## config.mk

```make
export PLATFORM = asap7
export DESIGN_NAME = ctrl_pipe_regs
export DESIGN_NICKNAME = d
export VERILOG_FILES = /design/src/rtl/ctrl_pipe_regs.sv
export SDC_FILE = /design/constraint.sdc
export NUM_CORES = 1
export LEC_CHECK = 0
export ABC_AREA = 1
export BUFFER_PORTS_ARGS = -buffer_cell BUFx3_ASAP7_75t_R
export CAP_MARGIN = 20
export CORE_ASPECT_RATIO = 1.75
export CORE_MARGIN = 1
export CORE_UTILIZATION = 53
export CORNER = BC
export CTS_CLUSTER_DIAMETER = 20
export CTS_CLUSTER_SIZE = 14
export DETAILED_ROUTE_END_ITERATION = 7
export PLACE_DENSITY_LB_ADDON = 0.2
export SYNTH_ARGS = -nofsm -noshare
export SYNTH_HDL_FRONTEND = slang
export SYNTH_SLANG_ARGS = --single-unit
```

## constraint.sdc

```tcl
# times in ps, capacitances in fF
create_clock -name clk -period 310 [get_ports clk]
set_clock_uncertainty 15 [all_clocks]
set_input_delay 31 -clock clk [delete_from_list [all_inputs] [get_ports clk]]
set_output_delay 31 -clock clk [all_outputs]
set_load 0.5 [all_outputs]
```

## src/rtl/ctrl_pipe_regs.sv

```systemverilog
`default_nettype none
// ============================================================================
// Module   : ctrl_pipe_regs
// Purpose  : Carries the decoder control word from ID through the EXE, MEM and
//            WB pipeline registers. Inserts a bubble for load-use hazards and
//            branch flushes, freezes on an external stall, and keeps a
//            saturating count of stalled cycles.
// Ports    : clk, rst             - clock, synchronous active-high reset
//            id_*                 - ID-stage instruction fields and validity
//            ext_stall            - freeze the whole pipe
//            flush                - kill the ID instruction (branch taken)
//            stall_id             - hold PC and the IF/ID register this cycle
//            ex_*/mem_*/wb_*      - per-stage valid, control fields and rd
//            stall_cnt            - saturating count of stall_id cycles
// Revision : 1.0 - initial release
// ============================================================================
module ctrl_pipe_regs #(
  parameter int REG_ADDR_W = 3,
  parameter int CNT_W      = 16
) (
  input  logic                  clk,
  input  logic                  rst,
  input  logic                  id_valid,
  input  logic [6:0]            id_exe_ctrl,
  input  logic [3:0]            id_mem_ctrl,
  input  logic [2:0]            id_wb_ctrl,
  input  logic [REG_ADDR_W-1:0] id_rd,
  input  logic [REG_ADDR_W-1:0] id_rs1,
  input  logic [REG_ADDR_W-1:0] id_rs2,
  input  logic                  id_rs1_used,
  input  logic                  id_rs2_used,
  input  logic                  ext_stall,
  input  logic                  flush,
  output logic                  stall_id,
  output logic                  ex_valid,
  output logic                  mem_valid,
  output logic                  wb_valid,
  output logic [6:0]            ex_exe_ctrl,
  output logic [3:0]            ex_mem_ctrl,
  output logic [2:0]            ex_wb_ctrl,
  output logic [3:0]            mem_mem_ctrl,
  output logic [2:0]            mem_wb_ctrl,
  output logic [2:0]            wb_wb_ctrl,
  output logic [REG_ADDR_W-1:0] ex_rd,
  output logic [REG_ADDR_W-1:0] mem_rd,
  output logic [REG_ADDR_W-1:0] wb_rd,
  output logic [CNT_W-1:0]      stall_cnt
);

  localparam logic [CNT_W-1:0] C_CNT_MAX = '1;

  // EXE stage
  logic                  r_ex_valid;
  logic [6:0]            r_ex_exe;
  logic [3:0]            r_ex_mem;
  logic [2:0]            r_ex_wb;
  logic [REG_ADDR_W-1:0] r_ex_rd;
  // MEM stage
  logic                  r_mem_valid;
  logic [3:0]            r_mem_mem;
  logic [2:0]            r_mem_wb;
  logic [REG_ADDR_W-1:0] r_mem_rd;
  // WB stage
  logic                  r_wb_valid;
  logic [2:0]            r_wb_wb;
  logic [REG_ADDR_W-1:0] r_wb_rd;
  // A flush that arrived while frozen; applied on the first free cycle
  logic                  r_flush_pend;
  logic [CNT_W-1:0]      r_stall_cnt;

  logic w_ex_is_load;
  logic w_rs1_hit;
  logic w_rs2_hit;
  logic w_haz;
  logic w_kill;
  logic w_stall_id;

  // A load in EX (memory read that writes the register file) cannot forward
  // its data in time for a dependent instruction sitting in ID.
  assign w_ex_is_load = r_ex_valid & r_ex_mem[2] & ~r_ex_mem[0] & r_ex_wb[1];
  assign w_rs1_hit    = id_rs1_used & (id_rs1 == r_ex_rd);
  assign w_rs2_hit    = id_rs2_used & (id_rs2 == r_ex_rd);
  assign w_haz        = id_valid & w_ex_is_load & (w_rs1_hit | w_rs2_hit);
  assign w_kill       = flush | r_flush_pend;
  // A killed ID instruction is discarded anyway, so it never needs holding.
  assign w_stall_id   = ~rst & (ext_stall | (w_haz & ~w_kill));

  always_ff @(posedge clk) begin
    if (rst) begin
      r_ex_valid   <= 1'b0;
      r_ex_exe     <= '0;
      r_ex_mem     <= '0;
      r_ex_wb      <= '0;
      r_ex_rd      <= '0;
      r_mem_valid  <= 1'b0;
      r_mem_mem    <= '0;
      r_mem_wb     <= '0;
      r_mem_rd     <= '0;
      r_wb_valid   <= 1'b0;
      r_wb_wb      <= '0;
      r_wb_rd      <= '0;
      r_flush_pend <= 1'b0;
      r_stall_cnt  <= '0;
    end else begin
      if (w_stall_id && (r_stall_cnt != C_CNT_MAX)) begin
        r_stall_cnt <= r_stall_cnt + 1'b1;
      end

      if (ext_stall) begin
        // Whole pipe frozen; remember a flush so it is not lost.
        if (flush) begin
          r_flush_pend <= 1'b1;
        end
      end else begin
        if (w_kill) begin
          r_flush_pend <= 1'b0;
        end

        r_mem_valid <= r_ex_valid;
        r_mem_mem   <= r_ex_mem;
        r_mem_wb    <= r_ex_wb;
        r_mem_rd    <= r_ex_rd;
        r_wb_valid  <= r_mem_valid;
        r_wb_wb     <= r_mem_wb;
        r_wb_rd     <= r_mem_rd;

        // Bubble is all-zero so an invalid stage can never raise a write.
        if (w_kill || w_haz || !id_valid) begin
          r_ex_valid <= 1'b0;
          r_ex_exe   <= '0;
          r_ex_mem   <= '0;
          r_ex_wb    <= '0;
          r_ex_rd    <= '0;
        end else begin
          r_ex_valid <= 1'b1;
          r_ex_exe   <= id_exe_ctrl;
          r_ex_mem   <= id_mem_ctrl;
          r_ex_wb    <= id_wb_ctrl;
          r_ex_rd    <= id_rd;
        end
      end
    end
  end

  assign stall_id     = w_stall_id;
  assign ex_valid     = r_ex_valid;
  assign mem_valid    = r_mem_valid;
  assign wb_valid     = r_wb_valid;
  assign ex_exe_ctrl  = r_ex_exe;
  assign ex_mem_ctrl  = r_ex_mem;
  assign ex_wb_ctrl   = r_ex_wb;
  assign mem_mem_ctrl = r_mem_mem;
  assign mem_wb_ctrl  = r_mem_wb;
  assign wb_wb_ctrl   = r_wb_wb;
  assign ex_rd        = r_ex_rd;
  assign mem_rd       = r_mem_rd;
  assign wb_rd        = r_wb_rd;
  assign stall_cnt    = r_stall_cnt;

endmodule
`default_nettype wire

```

==> summary.md, run 1 <==
| Metric | Value |
|---|---|
| Status | finished, final reports clean |
| WL final | 788 um |
| Total CTS buffers | 5 |
| Via count | approximately 2900 |
| Max Clock Freq | around 3700 MHz |
| Most frequent cell after synthesis | INVx1 |
| R2r startpoint | stall_cnt[0] |
| Slack of the critical path | roughly 36 ps |
| DRC errors left | 0 |
| H-tree depth | 2 |
| Clock input transition at the sequential cells of the worst setup and hold paths | 22 ps |
| Post-CTS Resized | 0 |
| WL per Instance | ~1.6 um |
| Global Route Usage Sum | 8.98% |
| Worst R2R Setup Slack | 47 ps |
| DR iter-0 viols | 23 |
| DIE WIDTH | 8.48 um |
| Cells after Synth | 296 |
| Most frequent cells after synthesis | INVx1, DFFHQNx1, OA21x2, AO32x1 |
| HP Class | input pin to register |
| Leakage power | between 30 and 40 nW |
| Crit path arrival time | about 230 ps |
| Initial Util | 54.8% |
| Synth async-reset ratio | 0% |
| Share of post-route cells with drive strength above 1 | roughly 48% |
| Pre-CTS setup slack | 50.7 ps |
| GPL Wtd Cong | 0.528 |
| Hold path start | rst |
| Slew Limit Fails | 0 |
| Hold Crit Depth | 3 |
| Area growth syn-to-layout | 31.2% |
| Maximum vdd drop | 3420 uV |
| Required @ worst endpoint | between 200 and 300 ps |
| Drt pass-1 iters | 4 |
| Post-synthesis cell type count | 27 |
| Die area | 113 um^2 |
| R2R Path End | stall_cnt[0] |
| Site Rows | 41 |
| Max clock buf depth | 2 |
| Synth top area share | 39.7% |
| Sink Count | 53 |
| Setup crit end kind | output port |
| Ys Warns | 1 |
| Latest clock arrival within the worst-skew pair | 44 ps |
| Layout Nets | 442 |
| Vias per cell | 5.77 |
| Final worst-path cycle share | 88.3% |
| Setup TNS | 0 ps |
| Total power | 0.504 mW |
| Startpoint types | register |
| Port Buf Inserts | 82 |
| Top_reg_cell synth | DFFHQNx1 |
| Fin Hold WS | around 1.5 ps |
| Final Setup Violations | 0 |
| RSZ-0062 raised after global routing | no |
| Synth Area per Inst | around 0.13 um^2 |
| Max-cap violations | 0 |
| Register bit total from synthesis | 53 |
| Post-Syn Area | 39.0 um^2 |
| Die Y | 13.3 um |
| Worst reg2reg path depth | 8 |
| Cell taking the most area after synthesis | DFFHQNx1 |
| Cell Pwr Density | 9860 nW/um^2 |
| Slew Limit Headroom | between 60% and 70% |
| TritonCTS clock tree | done |
| First-pass GRT wire length | approximately 1.3 mm |
| Core area | 71.1 um^2 |
| ANT nets after route | 0 |
| Seq/Total Area, Yosys | 39.7% |
| Post-layout min period | 274 ps |
| Clk root buf | BUFx4 |
| Slew at the pin closest to its max-slew limit | 98.9 ps |
| Cell Count, Final, Fillers Out | 495 |
| Hold endpoint | stall_cnt[2] |
| I/O pin cnt | 83 |
| Ant. Diodes | 0 |
| Final instance area | roughly 51 um^2 |
| Largest net degree at the start of global routing | 22 |
| Final Core Density | 71.9% |
| Vias in the first global route | 2831 |
| Synth area leaders | DFFHQNx1, OA21x2, INVx1 |
| HPWL after detailed placement | 570 um |
| Dpl cells | ~450 |
| Area after DPL | 47.4 um^2 |
| Final-report hold violation count | 0 |
| Syn_nets | 326 |
| WS Path Type | register to output port |
| Global route overflow | 0 |
| Crit Path Max Fanout | 11 |
how the worst max path moves through the flow:
stage / depth (start not counted) / to / slack [ps] / from
floorplan: 9 / stall_cnt[2] / 87 / stall_cnt[0]
global route: 6 / stall_id / 28 / ex_rd[1]
finish: 6 / stall_id / 36 / ex_rd[1]
detailed placement: 8 / stall_cnt[0] / 51 / stall_cnt[0]
CTS: 6 / stall_id / 36 / ex_rd[1]
global placement: 8 / stall_cnt[3] / 57 / stall_cnt[0]
registers in the layout (all words and copies together) (netlist names):
signal,flops
wb_wb_ctrl,3
wb_valid,1
r_flush_pend,1
mem_wb_ctrl,3
ex_wb_ctrl,3
ex_rd,3
ex_mem_ctrl,4
wb_rd,3
ex_valid,1
stall_cnt,16
mem_mem_ctrl,4
ex_exe_ctrl,7
mem_valid,1
mem_rd,3
repair_timing:
item / in CTS / in global routing
setup buffers: 0 / 0
endpoints found under the hold margin: 33 / 0
hold buffers: 38 / 0
per-layer routing:
metal  wire length, um  global-route usage (%)
M6                   0                       0
M5                  43                    3.89
M7                   0                       0
M3                 426                    20.0
M4                  73                    4.15
M2                 245                    15.5
critical path, stage by stage, from the launching register on:
cell and delay (ps):
DFFHQNx1 52, XOR2x2 30, NAND2x1 8, NOR2x1 9, OAI21x1 10, OAI21x1 45, BUFx3 24
logic make-up after synthesis:
| family | after synthesis | synth area share, % |
|---|---|---|
| buf+inv | 78 | 11.3 |
| xor+xnor | 14 | 5.76 |
| compound gates | 91 | 25.7 |
| flops | 53 | 39.7 |
| simple gates | 60 | 17.6 |
cell type report:
type	instances	area [um^2]
Multi-Input combinational cell	165	19.1
Tap cell	82	2.39
Fill cell	352	20.0
Clock buffer	7	0.860
Clock inverter	1	0.102
Sequential cell	53	15.5
Inverter	62	2.83
Timing Repair Buffer	125	10.4
report_power, final:
group          switching (mW)  internal (mW)  leakage [nW]
Combinational          0.0337         0.0444          23.0
Sequential            0.00357          0.265          8.68
Clock                  0.0868         0.0713         0.777
cell usage in the layout (no fill, tap or decap), types with 5 or more instances in the layout:
cell type / instances
XOR2x2: 14
NAND3x1: 15
AOI21x1: 17
OAI21x1: 17
NAND2x1: 16
DFFHQNx1: 53
NOR2x1: 13
AO32x1: 18
BUFx2: 38
BUFx4: 5
BUFx3: 87
INVx1: 57
OA21x2: 37
No activity file was read; power rests on OpenSTA's default activity.
==> run 2, diff against run 1 <==
--- a/config.mk
+++ b/config.mk
@@ -15,7 +15,8 @@
 export CTS_CLUSTER_DIAMETER = 20
 export CTS_CLUSTER_SIZE = 14
 export DETAILED_ROUTE_END_ITERATION = 7
-export PLACE_DENSITY_LB_ADDON = 0.2
+export PLACE_DENSITY = 0.81
+export SLEW_MARGIN = 10
 export SYNTH_ARGS = -nofsm -noshare
 export SYNTH_HDL_FRONTEND = slang
 export SYNTH_SLANG_ARGS = --single-unit
==> run 2 against run 1 <==
  * Total power increased by 4.2%
  * Via count rose by 2.4%
  * Clock power up 13%
  * Global-route usage is essentially flat
  * Sequential cell count unchanged
  * Core utilization rose by 0.25 points
  * Clock-buffer cell count is the same
  * Critical path depth unchanged
  * First-iteration DRC count shrank 17%
  * Hold slack improved by 0.44 ps
==> summary.md, run 2 (synthesized netlist as in run 1, its figures left out) <==
| Metric | Value |
|---|---|
| Post-layout min period | 275 ps |
| H-tree depth | 2 |
| Area taken by flip-flops and latches | between 15 and 20 um^2 |
| RSZ-0062 raised after global routing | no |
| Slew at the pin closest to its max-slew limit | 100 ps |
| Hold Crit Depth | 3 |
| DR iter-0 viols | 19 |
| Setup TNS | 0 ps |
| Total CTS buffers | 5 |
| Initial Util | a little over half |
| Setup crit start | ex_rd[1] |
| FILL cells | 354 |
| WS Path Type | register to output port |
| DIE WIDTH | 8.48 um |
| Final worst-path cycle share | between 80 and 90% |
| Slew Limit Fails | 0 |
| Ant. Diodes | 0 |
| ANT nets after route | 0 |
| Port Buf Inserts | 82 |
| Die Y | 13.3 um |
| Max clock buf depth | 2 |
| Final Setup Violations | 0 |
| Crit Path Max Fanout | 11 |
| Crit path arrival time | 229 ps |
| DRC errors left | 0 |
| Final instance area | 51.3 um^2 |
| Required @ worst endpoint | around 260 ps |
| R2R Path End | stall_cnt[0] |
| WL final | just under 800 um |
| Layout Nets | approximately 440 |
| Maximum vdd drop | 4160 uV |
| Global Route Usage Sum | roughly 9% |
| Latest clock arrival within the worst-skew pair | 45 ps |
| Area of the multi-input gates | ~19 um^2 |
| R2r startpoint | stall_cnt[0] |
| Sink Count | 53 |
| Largest net degree at the start of global routing | 22 |
| I/O pin cnt | 83 |
| Site Rows | 41 |
| Hold endpoint | stall_cnt[2] |
| Most frequent cells in the layout | BUFx3, INVx1, DFFHQNx1 |
| GPL Wtd Cong | 0.554 |
| Die area | ~110 um^2 |
| Area growth syn-to-layout | 31.7% |
| Global route overflow | 0 |
| Vias in the first global route | 2982 |
| Slew Limit Headroom | 68.8% |
| HP Class | input pin to register |
| Leakage power | 32.6 nW |
| Commonest non-fill, non-tap cell in the layout | BUFx3 |
| First-pass GRT wire length | ~1.3 mm |
| Worst reg2reg path depth | 8 |
| Area after DPL | 47.4 um^2 |
| Clk root buf | BUFx4 |
| Setup crit end kind | output port |
| TritonCTS clock tree | done |
| Vias per cell | 5.91 |
| Via count | 2925 |
| Share of post-route cells with drive strength above 1 | 47.9% |
| Startpoint types | register |
| Total power | 0.526 mW |
| Status | finished, final reports clean |
| Worst R2R Setup Slack | 50 ps |
| Clock input transition at the sequential cells of the worst setup and hold paths | 23 ps |
| Max reg flops | 16 |
| Max-cap violations | 0 |
| Max Clock Freq | around 3600 MHz |
| Hold path start | rst |
| WL per Instance | 1.59 um |
| Cell Pwr Density | roughly 10000 nW/um^2 |
| Core area | a little over 70 um^2 |
| Drt pass-1 iters | 4 |
| Final-report hold violation count | 0 |
| HPWL after detailed placement | 560 um |
[run 2: cell types whose count changed in the layout (fill, tap and decap cells not counted)]
cell and change:
BUFx24 +1, INVx3 +1, INVx5 -1, BUFx12 -1
[run 2: worst max-delay path: stages, from the launching register on]
cell and delay, ps:
DFFHQNx1 53, XOR2x2 30, NAND2x1 7, NOR2x1 9
OAI21x1 10, OAI21x1 45, BUFx3 24
[run 2: cell type report]
| type | instances | share of cell area, % |
|---|---|---|
| well taps | 82 | 4.66 |
| multi-input cells | 165 | 37.3 |
| inverters | 62 | 5.51 |
| clock inverters | 1 | 0.142 |
| flip-flops and latches | 53 | 30.1 |
| clock buffers | 7 | 2.07 |
| repair buffers | 125 | 20.2 |
[run 2: power by group]
group          internal, mW  leakage, nW  total [mW]  switching, mW
combinational        0.0444         23.0      0.0784         0.0340
sequential            0.265         8.68       0.268        0.00358
clock                0.0913        0.973       0.179         0.0877
[run 2: how the worst max path moves through the flow]
stage,endpoint,slack (ps),cells past startpoint
after floorplan,stall_cnt[2],87,9
after global placement,stall_cnt[2],57,8
after detailed placement,stall_cnt[0],53,8
after CTS,stall_id,37,6
after global routing,stall_id,25,6
final,stall_id,35,6
[run 2: stage by stage]
| stage | utilization (%) | instances | setup WS, ps | hold WS (ps) |
|---|---|---|---|---|
| after floorplan | - | 296 | 86.8 | 19.0 |
| after global placement | 66.7 | 449 | 56.6 | 21.0 |
| after detailed placement | 66.7 | 449 | 53.4 | 21.6 |
| after CTS | 72.1 | 495 | 36.8 | 1.92 |
| after global routing | 72.1 | 495 | 25.4 | 3.38 |
| final | 72.1 | 495 | 35.3 | 1.97 |
[run 2: layer usage]
layer / global-route usage [%] / up-vias / wire length [um]
M6: 0 / 0 / 0
M2: 15.4 / 1542 / 245
M7: 0 / - / 0
M4: 4.72 / 42 / 82
M1: - / 1191 / -
M3: 20.0 / 150 / 419
M5: 3.29 / 0 / 37
[run 2: timing repair]
item	in CTS	in global routing
resized for setup	0	0
setup buffers	0	0
endpoints found under the setup margin	0	0
endpoints found under the hold margin	33	0
hold buffers	38	0
==> run 3, diff against run 2 <==
==> constraint.sdc (replaced) <==
# times in ps, capacitances in fF
create_clock -name clk -period 271 [get_ports clk]
set_clock_uncertainty 15 [all_clocks]
set_input_delay 27.1 -clock clk [delete_from_list [all_inputs] [get_ports clk]]
set_output_delay 27.1 -clock clk [all_outputs]
set_load 0.5 [all_outputs]
==> run 3 against run 2 <==
  * Critical path depth rose by 1
  * Cell count rose by 0.40%
  * First-iteration DRC count rose by 21%
  * Global-route usage rose by 0.22 points
  * Combinational power rose by 15%
  * Via count rose by 1.5%
  * Sequential power rose by 15%
  * Non-clock buffer count rose by 2
  * Largest cell class unchanged
==> summary.md, run 3 (synthesized netlist as in run 1, its figures left out) <==
| Metric | Value |
|---|---|
| Status | finished, final reports clean |
| Via count | a little under 3000 |
| Crit Path Max Fanout | 9 |
| ANT nets after route | 0 |
| Max clock buf depth | 2 |
| Drt pass-1 iters | 3 |
| Net Sw Power | 0.147 mW |
| Vias in the first global route | just under 3000 |
| Clk root buf | BUFx4 |
| DR iter-0 viols | 23 |
| Latest clock arrival within the worst-skew pair | ~45 ps |
| WS Path Type | register to output port |
| Total power | around 0.55 mW |
| Die area | 113 um^2 |
| Core area | between 70 and 80 um^2 |
| First-pass GRT wire length | 1.32 mm |
| Setup crit end kind | output port |
| HP Class | input pin to register |
| Slew at the pin closest to its max-slew limit | between 80 and 90 ps |
| Maximum vdd drop | 3720 uV |
| Required @ worst endpoint | 229 ps |
| Kind of cell adding the most delay to the critical path | flip-flops |
| Total CTS buffers | 5 |
| WL final | between 700 and 800 um |
| Ant. Diodes | 0 |
| Clock input transition at the sequential cells of the worst setup and hold paths | approximately 23 ps |
| Cts hold-fix bufs | 39 |
| Post-layout min period | 262 ps |
| Setup TNS | 0 ps |
| Area after DPL | 47.5 um^2 |
| WL per Instance | about 1.6 um |
| Vias per cell | ~6.0 |
| Most frequent cells in the layout | BUFx3, INVx1, DFFHQNx1 |
| Reg power frac | a little under three fifths |
| Comb pwr share | between 10% and 20% |
| DRC errors left | 0 |
| Fin Hold WS | 2.26 ps |
| CP max stage delay | 52 ps |
| Global Route Usage Sum | a little under a tenth |
| Dpl cells | 450 |
| Initial Util | 54.8% |
| Share of post-route cells with drive strength above 1 | approximately half |
| Clk pwr share | 28.3% |
| Leakage power | 32.4 nW |
| GPL Wtd Cong | between 0.5 and 0.6 |
| Slack of the critical path | 9.45 ps |
| Max-cap violations | 0 |
| Final worst-path cycle share | 96.5% |
| Global route overflow | 0 |
| RSZ-0062 raised after global routing | no |
| I/O pin cnt | 83 |
| Crit path arrival time | 219 ps |
| Max Clock Freq | 3820 MHz |
| Startpoint types | register |
| Crit-path slowest cell | DFFHQNx1 |
| Final Core Density | 71.9% |
| Cell Pwr Density | 10800 nW/um^2 |
| Port Buf Inserts | just over 80 |
| Slew Limit Fails | 0 |
| Cell Count, Final, Fillers Out | around 500 |
| Largest net degree at the start of global routing | 22 |
| Pre-CTS setup slack | ~34 ps |
| Site Rows | 41 |
| Post-CTS Resized | 0 |
| Worst path cell trace | XOR2x2, NAND2x1, NOR2x1, OAI21x1, OAI21x1, BUFx3, BUFx3 |
| Sink Count | 53 |
| Final-report hold violation count | 0 |
| Layout Nets | between 400 and 500 |
| Final instance area | between 50 and 60 um^2 |
| Switch share | 26.6% |
| Slew Limit Headroom | between 70% and 80% |
| Die Y | 13.3 um |
| Cell Int Power | 0.406 mW |
| Commonest non-fill, non-tap cell in the layout | BUFx3 |
| HPWL after detailed placement | 575 um |
| Area growth syn-to-layout | 31.2% |
| Max reg flops | 16 |
| Final Setup Violations | 0 |
| DIE WIDTH | 8.48 um |
| Post-CTS setup buffers | 0 |
| Crit path buf inv count | 2 |
| TritonCTS clock tree | done |
| H-tree depth | 2 |
run 3: changes by cell type in the layout (fill, tap and decap cells not counted):
cell,before,now
BUFx2,38,39
BUFx24,1,0
BUFx3,87,88
BUFx4f,1,0
INVx3,2,3
INVx6,0,1
run 3: power by group through the flow:
stage	combinational, mW	sequential (mW)	clock (mW)
after floorplan	0.0490	0.318	0
after global placement	0.0765	0.319	0
after detailed placement	0.0770	0.319	0
after CTS	0.0896	0.307	0.159
after global routing	0.0941	0.307	0.167
final	0.0900	0.307	0.157
run 3: final timing paths:
| check | from | end | slack (ps) | cells after the start |
|---|---|---|---|---|
| setup / recovery | ex_rd[1] | stall_id | 9 | 7 |
| hold / removal | id_mem_ctrl[2] | ex_mem_ctrl[2] | 2 | 4 |
| hold reg to reg | r_flush_pend | r_flush_pend | 22 | 1 |
| setup reg to reg | stall_cnt[0] | stall_cnt[7] | 38 | 8 |
run 3: worst reg2reg max path, delay by kind of cell (launching register included):
family,cells,stage delay [ps]
buffers and inverters,1,23
DFF,1,55
AOI/OAI and AO/OA,1,9
and+or+nand+nor,6,122
run 3: cell type report:
| type | count | area, um^2 |
|---|---|---|
| clock buffer | 5 | 0.510 |
| clock inverter | 3 | 0.262 |
| fill | 328 | 20.0 |
| inverter | 62 | 2.83 |
| multi-input combinational | 165 | 19.1 |
| sequential | 53 | 15.5 |
| tap | 82 | 2.39 |
| timing repair buffer | 127 | 10.5 |
run 3: layer usage:
metal / vias up / wire, um / share of wire, % / GRT usage, %
M2: 1564 / 255 / 32 / 16.7
M5: 0 / 35 / 4.4 / 3.00
M7: - / 0 / 0 / 0
M6: 0 / 0 / 0 / 0
M4: 43 / 83 / 10 / 5.22
M1: 1195 / - / - / -
M3: 168 / 424 / 53 / 19.8
